### src/rtl/nubus_arb_master_ctrl.sv
// NuBus bus-tenure sequencer for the FPGA master engine.
// Runs request, distributed ARB_W-bit arbitration, wait for bus idle,
// direction turnaround, ownership and release. It also enforces the NuBus
// fairness rule: after a loss, the card stays off RQST* until the line goes idle.
// The outputs drive the open-drain ARB*/RQST* pull-downs and the transceiver
// direction and disable controls.

module nubus_arb_master_ctrl #(
  parameter int ARB_W         = 4,
  parameter int SETTLE_CYCLES = 5,
  parameter int TURN_CYCLES   = 1
) (
  input  logic             clk,
  input  logic             reset,
  input  logic [ARB_W-1:0] id_n,
  input  logic [ARB_W-1:0] arb_n_i,
  output logic [ARB_W-1:0] arb_n_oe,
  input  logic             rqst_n_i,
  output logic             rqst_oe,
  input  logic             start_n_i,
  input  logic             ack_n_i,
  input  logic             req,
  input  logic             done,
  output logic             grant,
  output logic             lost,
  output logic             master_dir,
  output logic             drv_dis
);

  localparam int ACW = (SETTLE_CYCLES > 1) ? $clog2(SETTLE_CYCLES) : 1;
  localparam int TCW = $clog2(TURN_CYCLES + 1);

  // Arbitration sample point, last turnaround step, and the extra TURN_OUT step
  // that holds drv_dis=1 while master_dir settles low.
  localparam logic [ACW-1:0] ARB_LAST  = ACW'(SETTLE_CYCLES - 1);
  localparam logic [TCW-1:0] TURN_LAST = TCW'(TURN_CYCLES - 1);
  localparam logic [TCW-1:0] TURN_END  = TCW'(TURN_CYCLES);
  localparam logic [ACW-1:0] ARB_ONE   = ACW'(1);
  localparam logic [TCW-1:0] TURN_ONE  = TCW'(1);

  typedef enum logic [2:0] {
    S_IDLE     = 3'd0,
    S_ARB      = 3'd1,
    S_WAIT_BUS = 3'd2,
    S_TURN_IN  = 3'd3,
    S_OWN      = 3'd4,
    S_TURN_OUT = 3'd5,
    S_BACKOFF  = 3'd6
  } state_t;

  state_t           state_q, state_d;
  logic [ACW-1:0]   arb_cnt_q, arb_cnt_d;
  logic [TCW-1:0]   turn_cnt_q, turn_cnt_d;
  logic             busy_q, busy_d;
  logic             done_lat_q, done_lat_d;
  logic [ARB_W-1:0] arb_n_oe_q, arb_n_oe_d;
  logic             rqst_oe_q, rqst_oe_d;
  logic             grant_q, grant_d;
  logic             lost_q, lost_d;
  logic             master_dir_q, master_dir_d;
  logic             drv_dis_q, drv_dis_d;
  logic [ARB_W-1:0] arb_term;

  // Pull ARB line k only if our ID bit k is 1 and every higher line already
  // matches our ID. A higher-priority competitor therefore knocks out our
  // lower bits.
  function automatic logic [ARB_W-1:0] arb_drive(input logic [ARB_W-1:0] id_l,
                                                 input logic [ARB_W-1:0] bus_l);
    logic [ARB_W-1:0] drv;
    logic             above_ok;
    drv = '0;
    for (int k = 0; k < ARB_W; k++) begin
      above_ok = 1'b1;
      for (int j = k + 1; j < ARB_W; j++) begin
        above_ok = above_ok & (bus_l[j] == id_l[j]);
      end
      drv[k] = ~id_l[k] & above_ok;
    end
    return drv;
  endfunction

  // Arbitration drive term from the currently sampled ARB* lines.
  always_comb begin
    arb_term = arb_drive(id_n, arb_n_i);
  end

  // Bus-busy tracking: START sets the flag, an ACK without START clears it.
  always_comb begin
    busy_d = busy_q;
    if (!start_n_i) begin
      busy_d = 1'b1;
    end else if (!ack_n_i) begin
      busy_d = 1'b0;
    end else begin
      busy_d = busy_q;
    end
  end

  // Next-state and next-output logic for the tenure sequencer.
  always_comb begin
    state_d      = state_q;
    arb_cnt_d    = arb_cnt_q;
    turn_cnt_d   = turn_cnt_q;
    done_lat_d   = done_lat_q;
    arb_n_oe_d   = arb_n_oe_q;
    rqst_oe_d    = rqst_oe_q;
    grant_d      = grant_q;
    lost_d       = 1'b0;
    master_dir_d = master_dir_q;
    drv_dis_d    = drv_dis_q;

    case (state_q)
      S_IDLE: begin
        arb_n_oe_d   = '0;
        grant_d      = 1'b0;
        master_dir_d = 1'b0;
        drv_dis_d    = 1'b0;
        done_lat_d   = 1'b0;
        arb_cnt_d    = '0;
        if (req) begin
          state_d   = S_ARB;
          rqst_oe_d = 1'b1;
        end else begin
          rqst_oe_d = 1'b0;
        end
      end

      S_ARB: begin
        rqst_oe_d = 1'b1;
        if (!req) begin
          // The engine abandoned the request, so withdraw quietly with no lost pulse.
          state_d    = S_IDLE;
          rqst_oe_d  = 1'b0;
          arb_n_oe_d = '0;
        end else if (arb_cnt_q == ARB_LAST) begin
          if (arb_n_i == id_n) begin
            state_d    = S_WAIT_BUS;
            arb_n_oe_d = arb_term;
          end else begin
            state_d    = S_BACKOFF;
            lost_d     = 1'b1;
            arb_n_oe_d = '0;
            rqst_oe_d  = 1'b0;
          end
        end else begin
          arb_n_oe_d = arb_term;
          arb_cnt_d  = arb_cnt_q + ARB_ONE;
        end
      end

      S_WAIT_BUS: begin
        // This uses the busy value that includes this cycle's START/ACK sample,
        // so an ACK ends the wait immediately.
        if (!busy_d && start_n_i) begin
          state_d      = S_TURN_IN;
          drv_dis_d    = 1'b1;
          master_dir_d = 1'b1;
          turn_cnt_d   = '0;
          done_lat_d   = 1'b0;
        end else begin
          state_d = S_WAIT_BUS;
        end
      end

      S_TURN_IN: begin
        if (done) begin
          done_lat_d = 1'b1;
        end else begin
          done_lat_d = done_lat_q;
        end
        if (turn_cnt_q == TURN_LAST) begin
          state_d    = S_OWN;
          drv_dis_d  = 1'b0;
          grant_d    = 1'b1;
          arb_n_oe_d = '0;
          rqst_oe_d  = 1'b0;
        end else begin
          turn_cnt_d = turn_cnt_q + TURN_ONE;
        end
      end

      S_OWN: begin
        grant_d      = 1'b1;
        master_dir_d = 1'b1;
        drv_dis_d    = 1'b0;
        if (done || done_lat_q) begin
          state_d    = S_TURN_OUT;
          grant_d    = 1'b0;
          drv_dis_d  = 1'b1;
          turn_cnt_d = '0;
          done_lat_d = 1'b0;
        end else begin
          state_d = S_OWN;
        end
      end

      S_TURN_OUT: begin
        // Drivers stay off across the direction flip and for one cycle after it.
        drv_dis_d = 1'b1;
        if (turn_cnt_q == TURN_END) begin
          state_d   = S_IDLE;
          drv_dis_d = 1'b0;
        end else if (turn_cnt_q == TURN_LAST) begin
          master_dir_d = 1'b0;
          turn_cnt_d   = TURN_END;
        end else begin
          turn_cnt_d = turn_cnt_q + TURN_ONE;
        end
      end

      S_BACKOFF: begin
        arb_n_oe_d   = '0;
        rqst_oe_d    = 1'b0;
        grant_d      = 1'b0;
        master_dir_d = 1'b0;
        drv_dis_d    = 1'b0;
        if (rqst_n_i) begin
          state_d = S_IDLE;
        end else begin
          state_d = S_BACKOFF;
        end
      end

      default: begin
        state_d      = S_IDLE;
        arb_n_oe_d   = '0;
        rqst_oe_d    = 1'b0;
        grant_d      = 1'b0;
        master_dir_d = 1'b0;
        drv_dis_d    = 1'b1;
        arb_cnt_d    = '0;
        turn_cnt_d   = '0;
        done_lat_d   = 1'b0;
      end
    endcase
  end

  // State and output registers with synchronous reset.
  always_ff @(posedge clk) begin
    if (reset) begin
      state_q      <= S_IDLE;
      arb_cnt_q    <= '0;
      turn_cnt_q   <= '0;
      busy_q       <= 1'b0;
      done_lat_q   <= 1'b0;
      arb_n_oe_q   <= '0;
      rqst_oe_q    <= 1'b0;
      grant_q      <= 1'b0;
      lost_q       <= 1'b0;
      master_dir_q <= 1'b0;
      drv_dis_q    <= 1'b1;
    end else begin
      state_q      <= state_d;
      arb_cnt_q    <= arb_cnt_d;
      turn_cnt_q   <= turn_cnt_d;
      busy_q       <= busy_d;
      done_lat_q   <= done_lat_d;
      arb_n_oe_q   <= arb_n_oe_d;
      rqst_oe_q    <= rqst_oe_d;
      grant_q      <= grant_d;
      lost_q       <= lost_d;
      master_dir_q <= master_dir_d;
      drv_dis_q    <= drv_dis_d;
    end
  end

  assign arb_n_oe   = arb_n_oe_q;
  assign rqst_oe    = rqst_oe_q;
  assign grant      = grant_q;
  assign lost       = lost_q;
  assign master_dir = master_dir_q;
  assign drv_dis    = drv_dis_q;

endmodule
### config.mk
export PLATFORM = ihp-sg13g2
export DESIGN_NAME = nubus_arb_master_ctrl
export DESIGN_NICKNAME = d
export VERILOG_FILES = /design/src/rtl/nubus_arb_master_ctrl.sv
export SDC_FILE = /design/constraint.sdc
export NUM_CORES = 1
export LEC_CHECK = 0
export BUFFER_PORTS_ARGS = -buffer_cell sg13g2_buf_2
export CAP_MARGIN = 10
export CORE_MARGIN = 20
export CORE_UTILIZATION = 45
export DETAILED_ROUTE_END_ITERATION = 8
export PLACE_DENSITY = 0.67
export SYNTH_ARGS = -nofsm -noshare
export SYNTH_HDL_FRONTEND = slang
export SYNTH_SLANG_ARGS = --single-unit
### constraint.sdc
create_clock -name clk -period 1.1 [get_ports clk]
set_input_delay 0.165 -clock clk [delete_from_list [all_inputs] [get_ports clk]]
set_output_delay 0.165 -clock clk [all_outputs]
set_load 0.03 [all_outputs]
### ihp-sg13g2_excerpts/config.mk
# Excerpt of ihp-sg13g2/config.mk
# A value set with ?= is a default, which the design's own settings replace.
export DONT_USE_CELLS += \
sg13g2_lgcp_1 \
sg13g2_sighold \
sg13g2_slgcp_1 \
sg13g2_dfrbp_2
export CORE_MARGIN ?= 17.5
export PLACE_DENSITY ?= 0.65
export MIN_ROUTING_LAYER    ?= Metal2
export MAX_ROUTING_LAYER    ?= Metal5
### ihp-sg13g2_excerpts/tech.lef
# Excerpt of ihp-sg13g2/lef/sg13g2_tech.lef
LAYER Metal2
  TYPE ROUTING ;
  DIRECTION VERTICAL ;
  PITCH 0.48 ;
  WIDTH 0.20 ;
END Metal2
LAYER Metal3
  TYPE ROUTING ;
  DIRECTION HORIZONTAL ;
  PITCH 0.42 ;
  WIDTH 0.20 ;
END Metal3
LAYER Metal4
  TYPE ROUTING ;
  DIRECTION VERTICAL ;
  PITCH 0.48 ;
  WIDTH 0.20 ;
END Metal4
LAYER Metal5
  TYPE ROUTING ;
  DIRECTION HORIZONTAL ;
  PITCH 0.42 ;
  WIDTH 0.20 ;
END Metal5
# Excerpt of ihp-sg13g2/lef/sg13g2_stdcell.lef
SITE CoreSite
  CLASS CORE ;
  SIZE 0.48 BY 3.78 ;
END CoreSite
### ihp-sg13g2_excerpts/setRC.tcl
# Excerpt of ihp-sg13g2/setRC.tcl
# kohm/um and pF/um, for estimates until the routed wires are extracted.
set_layer_rc -layer Metal2 -resistance 2.53519E-03 -capacitance 1.69121E-04
set_layer_rc -layer Metal3 -resistance 1.54329E-03 -capacitance 1.82832E-04
set_layer_rc -layer Metal4 -resistance 6.31424E-04 -capacitance 1.66454E-04
set_layer_rc -layer Metal5 -resistance 6.84051E-04 -capacitance 8.57431E-05
set_wire_rc -signal -resistance 2.07259E-03 -capacitance 1.73072E-04
set_wire_rc -clock -resistance 2.48603E-03 -capacitance 1.44812E-04
### ihp-sg13g2_excerpts/cells.lib
/* Parts of the Liberty data used for synthesis and timing (excerpt, values as in the source). It
   holds, for a selection of cell families, the type with the most total area after synthesis of run
   1. Some cells of the worst setup path after synthesis of run 1 are included. Some of that path's
   arcs have their delay table, in full. Where several tables fit an arc's edges, the slowest sets
   its delay; tables that set no delay on this path are left out. Everything else is left out. */
/* ihp-sg13g2/lib/sg13g2_stdcell_typ_1p20V_25C.lib */
library (sg13g2_stdcell_typ_1p20V_25C) {
  delay_model : table_lookup;
  capacitive_load_unit (1,pf);
  leakage_power_unit : "1pW";
  time_unit : "1ns";
  voltage_unit : "1V";
  input_threshold_pct_fall : 50;
  input_threshold_pct_rise : 50;
  nom_temperature : 25;
  nom_voltage : 1.2;
  output_threshold_pct_fall : 50;
  output_threshold_pct_rise : 50;
  slew_lower_threshold_pct_fall : 20;
  slew_lower_threshold_pct_rise : 20;
  slew_upper_threshold_pct_fall : 80;
  slew_upper_threshold_pct_rise : 80;
  operating_conditions (sg13g2_stdcell_typ_1p20V_25C) {
    process : 1;
    temperature : 25;
    voltage : 1.2;
  }
  lu_table_template (TIMING_DELAY_7x7ds1) {
    variable_1 : input_net_transition;
    variable_2 : total_output_net_capacitance;
  }
  cell (sg13g2_a21oi_1) {
    area : 9.072;
    cell_leakage_power : 114.477;
    pin (Y) {
      direction : "output";
      function : "!((A1*A2)+B1)";
    }
    pin (A1) {
      direction : "input";
      capacitance : 0.00301392;
    }
    pin (A2) {
      direction : "input";
      capacitance : 0.00304949;
    }
    pin (B1) {
      direction : "input";
      capacitance : 0.00287829;
    }
  }
  cell (sg13g2_a221oi_1) {
    area : 14.5152;
    pin (Y) {
      direction : "output";
      function : "!((A1*A2)+(B1*B2)+C1)";
      timing () {
        related_pin : "B2";
        timing_sense : negative_unate;
        timing_type : combinational;
        when : "(A1 * !A2 * B1 * !C1)";
        cell_rise (TIMING_DELAY_7x7ds1) {
          index_1 ("0.0186, 0.0966, 0.174, 0.3294, 0.6408, 1.263, 2.5074");
          index_2 ("0.001, 0.0234, 0.039, 0.0648, 0.108, 0.18, 0.3");
          values ( \
            "0.107336, 0.3069, 0.444153, 0.670791, 1.05023, 1.68157, 2.73412", \
            "0.136267, 0.33759, 0.475176, 0.70241, 1.08132, 1.71433, 2.76564", \
            "0.157489, 0.364341, 0.502094, 0.729024, 1.10886, 1.74051, 2.79396", \
            "0.190059, 0.415989, 0.55627, 0.784059, 1.16386, 1.79589, 2.8489", \
            "0.23475, 0.5061, 0.657984, 0.894278, 1.27707, 1.90975, 2.9628", \
            "0.292029, 0.639331, 0.81966, 1.08393, 1.48967, 2.13348, 3.18669", \
            "0.375875, 0.83052, 1.06028, 1.38107, 1.84952, 2.54799, 3.6347" \
          );
        }
      }
    }
    pin (A1) {
      direction : "input";
      capacitance : 0.00296655;
    }
    pin (A2) {
      direction : "input";
      capacitance : 0.00300247;
    }
    pin (B1) {
      direction : "input";
      capacitance : 0.00292453;
    }
    pin (B2) {
      direction : "input";
      capacitance : 0.00302059;
    }
    pin (C1) {
      direction : "input";
      capacitance : 0.0028559;
    }
  }
  cell (sg13g2_dfrbpq_1) {
    area : 48.9888;
    cell_leakage_power : 510.516;
    pin (Q) {
      direction : "output";
      function : "IQ";
      timing () {
        related_pin : "CLK";
        timing_sense : non_unate;
        timing_type : rising_edge;
        cell_fall (TIMING_DELAY_7x7ds1) {
          index_1 ("0.0186, 0.0966, 0.174, 0.3294, 0.6408, 1.263, 2.5074");
          index_2 ("0.001, 0.0234, 0.039, 0.0648, 0.108, 0.18, 0.3");
          values ( \
            "0.154285, 0.209118, 0.243731, 0.300859, 0.396453, 0.555453, 0.820278", \
            "0.191894, 0.246853, 0.281603, 0.338701, 0.434144, 0.593605, 0.857955", \
            "0.217177, 0.272107, 0.306819, 0.363899, 0.459339, 0.618299, 0.883161", \
            "0.253708, 0.308658, 0.343414, 0.400468, 0.495945, 0.654813, 0.919667", \
            "0.304544, 0.359502, 0.394272, 0.451322, 0.546755, 0.705678, 0.97054", \
            "0.373717, 0.428682, 0.463415, 0.520528, 0.615938, 0.774976, 1.03977", \
            "0.460282, 0.51517, 0.549932, 0.607023, 0.702482, 0.861511, 1.12629" \
          );
        }
      }
    }
    pin (CLK) {
      direction : "input";
      capacitance : 0.00276968;
    }
    pin (D) {
      direction : "input";
      capacitance : 0.00141962;
    }
    pin (RESET_B) {
      direction : "input";
      capacitance : 0.00508666;
    }
    ff (IQ,IQN) {
      clear : "RESET_B'";
      clocked_on : "CLK";
      next_state : "D";
    }
  }
  cell (sg13g2_o21ai_1) {
    area : 9.072;
    cell_leakage_power : 126.64;
    pin (Y) {
      direction : "output";
      function : "!((A1+A2)*B1)";
    }
    pin (A1) {
      direction : "input";
      capacitance : 0.00337155;
    }
    pin (A2) {
      direction : "input";
      capacitance : 0.0033406;
    }
    pin (B1) {
      direction : "input";
      capacitance : 0.00320963;
    }
  }
}
Use of the excerpt's cells after synthesis of run 1
instances and area
  cell type         count  area (sq um)
  dfrbpq_1          18     881.8
  a21oi_1           18     163.3
  o21ai_1           18     163.3
  a221oi_1          3      43.5
  other types (23)  90     820.0
  all cells         147    2072.0

Cell delays on the worst setup path before layout of run 1
Ideal clock, no wire load.

launch
  kind = reg2reg
  launch clock arrival = 0.0000 ns

arc by arc
  cell type  pins    transitions  input slew (ns)  fanout  load (pF)  cell delay (ns)
  dfrbpq_1   CLK->Q  rise->fall   0.0000           5       0.0140     0.1772
  nand2b_1   A_N->Y  fall->fall   0.0519           2       0.0060     0.0979
  o21ai_1    A2->Y   fall->rise   0.0523           5       0.0158     0.1772
  nand2_1    B->Y    rise->fall   0.1908           1       0.0030     0.0870
  a221oi_1   B2->Y   fall->rise   0.0503           2       0.0057     0.1612
  a21o_1     A2->X   rise->rise   0.1413           1       0.0014     0.1332

end of the path
  arrival time = 0.8337 ns
  data required time = 0.9829 ns
  slack = 0.1492 ns

==> metrics.txt, run 1 <==
path category of the worst min-delay check input pin to register; Die Y 108 µm; nets 218; critical path arrival 1090 ps; maximum number of pins on one net before global-route repair 9; CTS tree done; Worst-Skew Late Latency 190 ps; vias in the first global route 1141; first-pass GRT wire length 6.34 mm; FF-to-FF End grant$_SDFFE_PP0P_; library cells used by synthesis 27; WL/cell 19.7 µm; die area 11600 µm²; Initial Util 47.6%; Setup WS pre-CTS 53.2 ps; clk sinks 18; antenna violations before repair 0; Placeable Area 4350 µm²; internal power 1340 µW; yosys warns 1; Routed Antenna Nets 0; Metal2 Usage GRT 12.0%; CP Cell Sequence buf_1 -> buf_1 -> nor2b_1 -> a22oi_1 -> o21ai_1 -> and2_1; worst endpoint required time 1180 ps; P&R area growth vs syn 21.1%; area leader, netlist dfrbpq_1; Mapped Cells 147; FF-to-FF setup slack 90 ps; CP max stage cell dfrbpq_1; R2R Path Start state_q[2]$_SDFFE_PP0P_; share of layout cells above drive strength 1 16.7%; worst setup path end grant$_SDFFE_PP0P_; post-synthesis sequential area ratio 42.6%; GP Congestion 0.484; Max VDD drop 4.99 mV; final global-route overflow total 0; post-layout util 57.7%; Switch Pwr 565 µW; combinational share of power 31.4%; synth top area cells dfrbpq_1 43%, a21oi_1 7.9%, o21ai_1 7.9%, nor2_1 5.6%, nand2_1 4.6%; DRC 0; Max stage delay on crit path 270 ps; via count 1161; number of cells on the critical path 6; gr busiest metal Metal2; Metal3 Resource Use GR 8.19%; CP most frequent cell buf_1; Worst-path clk slew 60 ps; CTS H-Tree Depth 2; total CTS buffers 5; Static Leak 0.120 µW; average vias per placed instance 5.72; Setup crit start state_q[2]$_SDFFE_PP0P_; post-DP HPWL 3.21 mm; Setup crit end kind register; Achievable Freq 991 MHz; Pre-antenna DRT Iters 4; Tapcell Cnt 0; Worst Tran Pin Value 194 ps; Metal4 usage 0%; Pwr Density 761 nW/µm²; register bit count reported by yosys 18; setup bufs post-CTS 0; clk_skew 12.6 ps; Slew Viols, Final 0; cell class contributing the biggest share of worst-path delay flip-flops; Root Driver buf_2; critical path class register to register; Critical Path Fanout Max 7; max-fanout violation count 0; num ports 24; Total GRT Usage 4.94%; synthesized area per cell 14.1 µm²; Final Worst Setup Slack 90.9 ps; Setup-failing EPs final 0; total negative setup slack 0 ps; Critical Path Start Type register; Final period util 91.7%; IO buf count 23; # diodes 0; Slew headroom 92.3%; routed wire length 4.00 mm; share of power burned in registers 55.4%; WP buf/inv 2; Bufs on Longest Clock Path 2; share of total power in the clock network 13.2%; unrepaired setup endpoints after global routing false; max cap viols 0; Final min period 1010 ps; overall power 1910 µW; DIE WIDTH 108 µm; Reg2Reg Depth 6; initial drt markers 112; Hold Vio Cnt, Final 0; synthesized area 2070 µm²; Site Rows 17; status completed; Synth top area share 42.6%; Switching Fraction 29.6%; Fill cells 268
[per-stage QoR]
| step | hold slack (ps) | cells | area, µm² |
|---|---|---|---|
| after CTS | 107 | 203 | 2510 |
| final | 113 | 203 | 2510 |
| after detailed placement | 280 | 196 | 2450 |
| after global placement | 274 | 196 | 2450 |
| after global routing | 97.7 | 203 | 2510 |
| after floorplan | 240 | 164 | 2200 |
[sequential cells by signal (all words and copies together), names as in the netlist]
signal,cells
drv_dis,1
rqst_oe,1
grant,1
lost,1
arb_n_oe,4
state_q,3
master_dir,1
done_lat_q,1
arb_cnt_q,3
busy_q,1
turn_cnt_q,1
[layout by cell type, fill, tap and decap left out, drive strengths merged]
master  instances
nand2b          6
inv             7
nor2b           5
tiehi          18
or3             1
nor3            3
nand2          14
nand4           2
dfrbpq         18
nor4            5
o21ai          18
a21o            2
and2            6
nor2           17
and3            1
a21oi          18
mux2            1
a221oi          3
nand3           4
a22oi           2
or2             4
xor2            4
buf            44
[timing repair]
action	in CTS	in global routing
setup endpoints to repair	0	3
resized for setup	0	2
hold endpoints to repair	0	0
hold buffers	0	0
[metal layers]
layer   up-vias  share of wire, %  wire length (µm)
Metal1      616                 -                 -
Metal4        0               2.7               107
Metal2      519                52              2060
Metal5        -                 0                 0
Metal3       26                46              1830
[final cells by class]
cell class | instances | area, µm² | area share (%)
inverter | 5 | 27.2 | 1.08
tie | 18 | 131 | 5.21
clock buffer | 5 | 45.4 | 1.81
clock inverter | 2 | 10.9 | 0.434
multi-input combinational | 116 | 1080 | 43.1
timing repair buffer | 39 | 330 | 13.2
sequential | 18 | 884 | 35.2
[power groups by stage]
stage               logic (µW)  registers (µW)  clock network, µW
global placement           584            1070                  0
global route               666            1060                293
detailed placement         590            1070                  0
CTS                        592            1050                266
floorplan                  416            1080                  0
finish                     600            1060                251
[cells in the mapped netlist]
library cell   n
buf_8          1
inv_1          5
nand2_1       13
nor2b_1        5
nand2b_1       6
nand2_2        1
a21oi_1       18
a21o_1         2
o21ai_1       18
tiehi          1
nor4_1         5
xor2_1         4
or2_1          4
nor2_1        16
nand3_1        4
nor2_2         1
dfrbpq_1      18
buf_4          1
or3_1          1
and2_1         6
nand4_1        2
a221oi_1       3
and3_1         1
nor3_1         3
mux2_1         1
a22oi_1        2
buf_1          5
[cells by family (layout without fill, tap and decap cells)]
kind of cell	count (synthesis)	count (layout)	synth area share, %
xor+xnor	4	4	2.80
buf+inv	12	51	4.90
simple gates	68	68	28.4
flops	18	18	42.6
other cells	1	18	0.350
compound gates	43	43	20.1
mux	1	1	0.876
[worst min path at each step]
stage                                         from                        to  slack [ps]  depth (start not counted)
final                                    start_n_i         busy_q$_SDFF_PP0_         110                          2
after global routing                       id_n[3]  arb_n_oe[3]$_SDFFE_PP0P_         100                          2
after CTS                                start_n_i         busy_q$_SDFF_PP0_         110                          2
after detailed placement  arb_n_oe[1]$_SDFFE_PP0P_  arb_n_oe[1]$_SDFFE_PP0P_         280                          2
after global placement    arb_n_oe[0]$_SDFFE_PP0P_  arb_n_oe[0]$_SDFFE_PP0P_         270                          2
after floorplan                          start_n_i         busy_q$_SDFF_PP0_         240                          1
(Power assumes the default switching activity.)
==> run 2: changes to the inputs <==
- CTS_BUF_LIST: unset -> sg13g2_buf_4 sg13g2_buf_8
- clock period: 1.1 -> 1.2 ns (I/O delays scaled with it)
==> run 2 against run 1 <==
  * Worst setup slack gained 44 ps
  * Via count down 3.8%
  * Register-to-register slack improved by 40 ps
  * Global-route usage up 0.32 points
  * Utilization is 0.13 points lower
  * Critical path type unchanged
  * Highest routed layer unchanged
==> metrics.txt, run 2 (synthesized netlist as in run 1, its figures left out) <==
Bufs on Longest Clock Path 2; WP buf/inv 0; # resized after CTS 0; routed wire length 4.14 mm; cell class contributing the biggest share of worst-path delay compound AO/OA/AOI/OAI gates; Setup crit start state_q[0]$_SDFFE_PP0P_; FF-to-FF setup slack 130 ps; antenna violations before repair 0; WL/cell 20.8 µm; worst endpoint required time 1240 ps; overall power 1810 µW; Final period util 88.8%; Metal3 routed WL 1.78 mm; clk_skew 6.48 ps; Pre-antenna DRT Iters 4; Site Rows 17; CP Cell Sequence nor2b_1 -> a21oi_1 -> o21ai_1 -> nor2_1 -> a221oi_1; Max stage delay on crit path 270 ps; average vias per placed instance 5.61; internal power 1290 µW; Pwr Density 724 nW/µm²; max cap viols 0; die area 11600 µm²; vias in the first global route 1109; nets 214; combinational share of power 29.1%; R2R Path Start state_q[0]$_SDFFE_PP0P_; Final min period 1070 ps; first-pass GRT wire length 6.60 mm; number of cells on the critical path 5; DIE WIDTH 108 µm; Tapcell Cnt 0; Metal2 wire length 2.24 mm; Total GRT Usage 5.27%; Root Driver buf_4; FF-to-FF End state_q[2]$_SDFFE_PP0P_; Critical Path Start Type register; initial drt markers 100; IO buf count 23; via count 1117; share of total power in the clock network 16.9%; maximum number of pins on one net before global-route repair 9; critical path class register to register; Hold-fix buffers, CTS 0; max-fanout violation count 0; Worst Tran Pin Value 192 ps; path category of the worst min-delay check input pin to register; unrepaired setup endpoints after global routing false; share of power burned in registers 54.0%; Switch Pwr 520 µW; final global-route overflow total 0; P&R area growth vs syn 20.8%; Reg2Reg Depth 5; GP Congestion 0.482; setup bufs post-CTS 0; Die Y 108 µm; Worst-Skew Late Latency 190 ps; worst setup path end state_q[2]$_SDFFE_PP0P_; critical path arrival 1100 ps; num ports 24; Initial Util 47.6%; Setup crit end kind register; Fill cells 258; Slew headroom 92.3%; share of layout cells above drive strength 1 16.1%; Achievable Freq 939 MHz; max reg flops 4; Hold Vio Cnt, Final 0; Metal4 wire len 111 µm; Static Leak 0.123 µW; status completed; # diodes 0; Max VDD drop 5.31 mV; post-layout util 57.6%; most frequent cells in the layout 25 x buf_2, 18 x a21oi_1, 18 x o21ai_1, 18 x dfrbpq_1, 18 x tiehi; Routed Antenna Nets 0; CTS H-Tree Depth 2; total CTS buffers 5; Placeable Area 4350 µm²; Worst-path clk slew 40 ps; Slew Viols, Final 0; Setup-failing EPs final 0; CP max stage cell dfrbpq_1; Critical Path Fanout Max 8; post-DP HPWL 3.23 mm; most common cell after layout, fill and taps aside buf_2; DRC 0; Switching Fraction 28.7%; clk sinks 18; CTS tree done; total negative setup slack 0 ps
run 2: cell count changes in the layout (fill, tap and decap cells not counted):
cell and delta:
buf_1 -3, dfrbpq_1 +1, buf_2 -6, dfrbpq_2 -1, buf_4 +5
run 2: power by group through the flow:
| stage | clock network (µW) | registers (µW) | logic (µW) |
|---|---|---|---|
| 5_1_grt | 347 | 990 | 591 |
| 4_1_cts | 324 | 978 | 524 |
| 3_5_place_dp | 0 | 988 | 523 |
| 3_3_place_gp | 0 | 984 | 517 |
| 2_1_floorplan | 0 | 991 | 381 |
| 6_report | 307 | 978 | 527 |
run 2: worst min-delay path by stage:
stage	endpoint	cells past startpoint	slack (ps)	from
finish	busy_q$_SDFF_PP0_	2	130	start_n_i
global route	busy_q$_SDFF_PP0_	2	130	start_n_i
CTS	busy_q$_SDFF_PP0_	2	130	start_n_i
detailed placement	arb_n_oe[0]$_SDFFE_PP0P_	2	280	arb_n_oe[0]$_SDFFE_PP0P_
global placement	done_lat_q$_SDFFE_PP0P_	2	280	done_lat_q$_SDFFE_PP0P_
floorplan	busy_q$_SDFF_PP0_	1	250	start_n_i
run 2: worst reg2reg max path: cells and delay by family (launching register included):
family | cells | stage delay (ps)
compound gates | 3 | 340
simple gates | 2 | 310
flops | 1 | 270
run 2: final cells by class:
| type | count | area [µm²] | share of cell area [%] |
|---|---|---|---|
| Tie cell | 18 | 131 | 5.22 |
| Clock inverter | 2 | 10.9 | 0.435 |
| Multi-Input combinational cell | 116 | 1080 | 43.2 |
| Timing Repair Buffer | 35 | 299 | 12.0 |
| Sequential cell | 18 | 882 | 35.2 |
| Clock buffer | 5 | 72.6 | 2.90 |
| Inverter | 5 | 27.2 | 1.09 |
run 2: layer usage:
metal | global-route usage, % | share of wire (%) | vias to the layer above
Metal2 | 13.4 | 54 | 476
Metal3 | 8.19 | 43 | 34
Metal5 | 0 | 0 | -
Metal4 | 0.0859 | 2.7 | 0
Metal1 | - | - | 607
run 2: stage by stage:
step	std cells	setup slack, ps	area [µm²]	hold WS, ps
global route	199	36.4	2500	133
detailed placement	192	160	2420	277
global placement	192	151	2420	276
finish	199	135	2500	135
floorplan	164	249	2200	255
CTS	199	141	2500	128
==> run 3: changes to the inputs <==
- PLACE_DENSITY: 0.67 -> 0.7
- clock period: 1.2 -> 0.85 ns (I/O delays scaled with it)
==> run 3 against run 2 <==
  * The run now ends with negative setup slack unresolved
  * Clock skew barely moved
  * Worst setup slack got worse by 250 ps
  * Clock-buffer cell count unchanged
  * Routed wire length up 20%
  * Final area increased by 21%
  * Cell count rose by 24%
  * Global-route usage rose by 0.67 points
  * Hold slack got worse by 34 ps
  * Flip-flop and latch count did not move
  * Combinational power is 100% higher
  * Critical path type unchanged
==> metrics.txt, run 3 (synthesized netlist as in run 1, its figures left out) <==
share of power burned in registers 47.4%; clk_skew 6.33 ps; Site Rows 17; maximum number of pins on one net before global-route repair 9; CP max stage cell dfrbpq_2; Die Y 108 µm; Placed Area 2690 µm²; clk sinks 18; die area 11600 µm²; most common cell after layout, fill and taps aside buf_1; Switch Pwr 876 µW; Achievable Freq 1030 MHz; max reg flops 4; WP buf/inv 1; nets 261; Worst-Skew Late Latency 190 ps; R2R Path Start state_q[1]$_SDFFE_PP0P_; Final Instance Area 3020 µm²; GP Congestion 0.490; vias in the first global route 1328; Final Worst Setup Slack -117 ps; Worst-path clk slew 50 ps; DIE WIDTH 108 µm; internal power 2010 µW; DRC 0; Non-Filler Instances 247; unrepaired setup endpoints after global routing true; Initial Util 47.6%; P&R area growth vs syn 45.6%; Slew headroom 92.2%; worst endpoint required time 900 ps; Pre-antenna DRT Iters 4; share of total power in the clock network 15.6%; critical path arrival 1010 ps; routed wire length 4.96 mm; Worst Tran Pin Value 196 ps; antenna violations before repair 0; status complete, but fails checks; Routed Antenna Nets 0; # diodes 0; CTS H-Tree Depth 2; total CTS buffers 5; final global-route overflow total 0; max cap viols 0; failing checks negative setup slack; post-layout util 69.4%; post-DP HPWL 3.71 mm; Max stage delay on crit path 200 ps; Bufs on Longest Clock Path 2; Critical Path Fanout Max 4; Root Driver buf_4; Setup-failing EPs final 17; most frequent cells in the layout 46 x buf_1, 34 x buf_2, 18 x o21ai_1, 18 x tiehi, 14 x dfrbpq_1; WL/cell 20.1 µm; Critical Path Start Type register; Total GRT Usage 5.93%; via count 1389; CP Cell Sequence buf_1 -> nor2b_1 -> a21oi_1 -> o21ai_1 -> nor2_1 -> a221oi_1; Switching Fraction 30.3%; CTS tree done; Hold Vio Cnt, Final 0; num ports 24; Setup crit end kind register; Final period util 114%; combinational share of power 37.0%; Max VDD drop 9.96 mV; Pwr Density 958 nW/µm²; Slew Viols, Final 0; Placeable Area 4350 µm²; critical path class register to register; Tapcell Cnt 0; Fill cells 227; share of layout cells above drive strength 1 27.9%; initial drt markers 76; path category of the worst min-delay check input pin to register; overall power 2890 µW; Final min period 967 ps; first-pass GRT wire length 7.51 mm; IO buf count 23; max-fanout violation count 0; Static Leak 0.0997 µW; average vias per placed instance 5.62; placed insts 228; Setup crit start state_q[1]$_SDFFE_PP0P_; cell class contributing the biggest share of worst-path delay compound AO/OA/AOI/OAI gates; hold_sp start_n_i
## run 3: power groups by stage
stage | Combinational [µW] | Sequential (µW) | Clock, µW
after floorplan | 541 | 1400 | 0
after global placement | 842 | 1370 | 0
after detailed placement | 864 | 1370 | 0
after CTS | 973 | 1370 | 460
after global routing | 1170 | 1380 | 505
final | 1070 | 1370 | 450
## run 3: through the flow
stage,TNS (ps),setup WS (ps),hold slack (ps)
after CTS,-656,-91.8,95.8
final,-992,-117,101
after detailed placement,-1390,-126,275
after global placement,-827,-86.8,274
after global routing,-1930,-189,92.9
after floorplan,-475,-81.0,202
## run 3: layout make-up
class / count / area (µm²) / area share (%)
timing repair buffer: 82 / 689 / 22.9
clock inverter: 3 / 16.3 / 0.541
multi-input combinational: 116 / 1190 / 39.4
tie: 18 / 131 / 4.33
sequential: 18 / 889 / 29.5
inverter: 5 / 30.8 / 1.02
clock buffer: 5 / 72.6 / 2.41
## run 3: timing repair
item	4_1_cts	5_1_grt
hold buffers	0	0
endpoints found under the setup margin	17	17
gates resized for setup	22	14
hold endpoints to repair	0	0
setup buffers	7	5
pin swaps	18	12
## run 3: path summary, 6_finish.rpt
kind / slack [ps] / end / cells past startpoint
setup / recovery: -120 / state_q[2]$_SDFFE_PP0P_ / 6
hold / removal: 100 / busy_q$_SDFF_PP0_ / 2
setup reg to reg: -120 / state_q[2]$_SDFFE_PP0P_ / 6
hold reg to reg: 280 / arb_n_oe[0]$_SDFFE_PP0P_ / 2
## run 3: routing by layer
layer	vias to the layer above	track usage [%]	routed length (µm)
Metal2	610	15.4	2590
Metal3	73	8.97	1970
Metal4	0	0.172	397
Metal1	706	-	-
Metal5	-	0	0
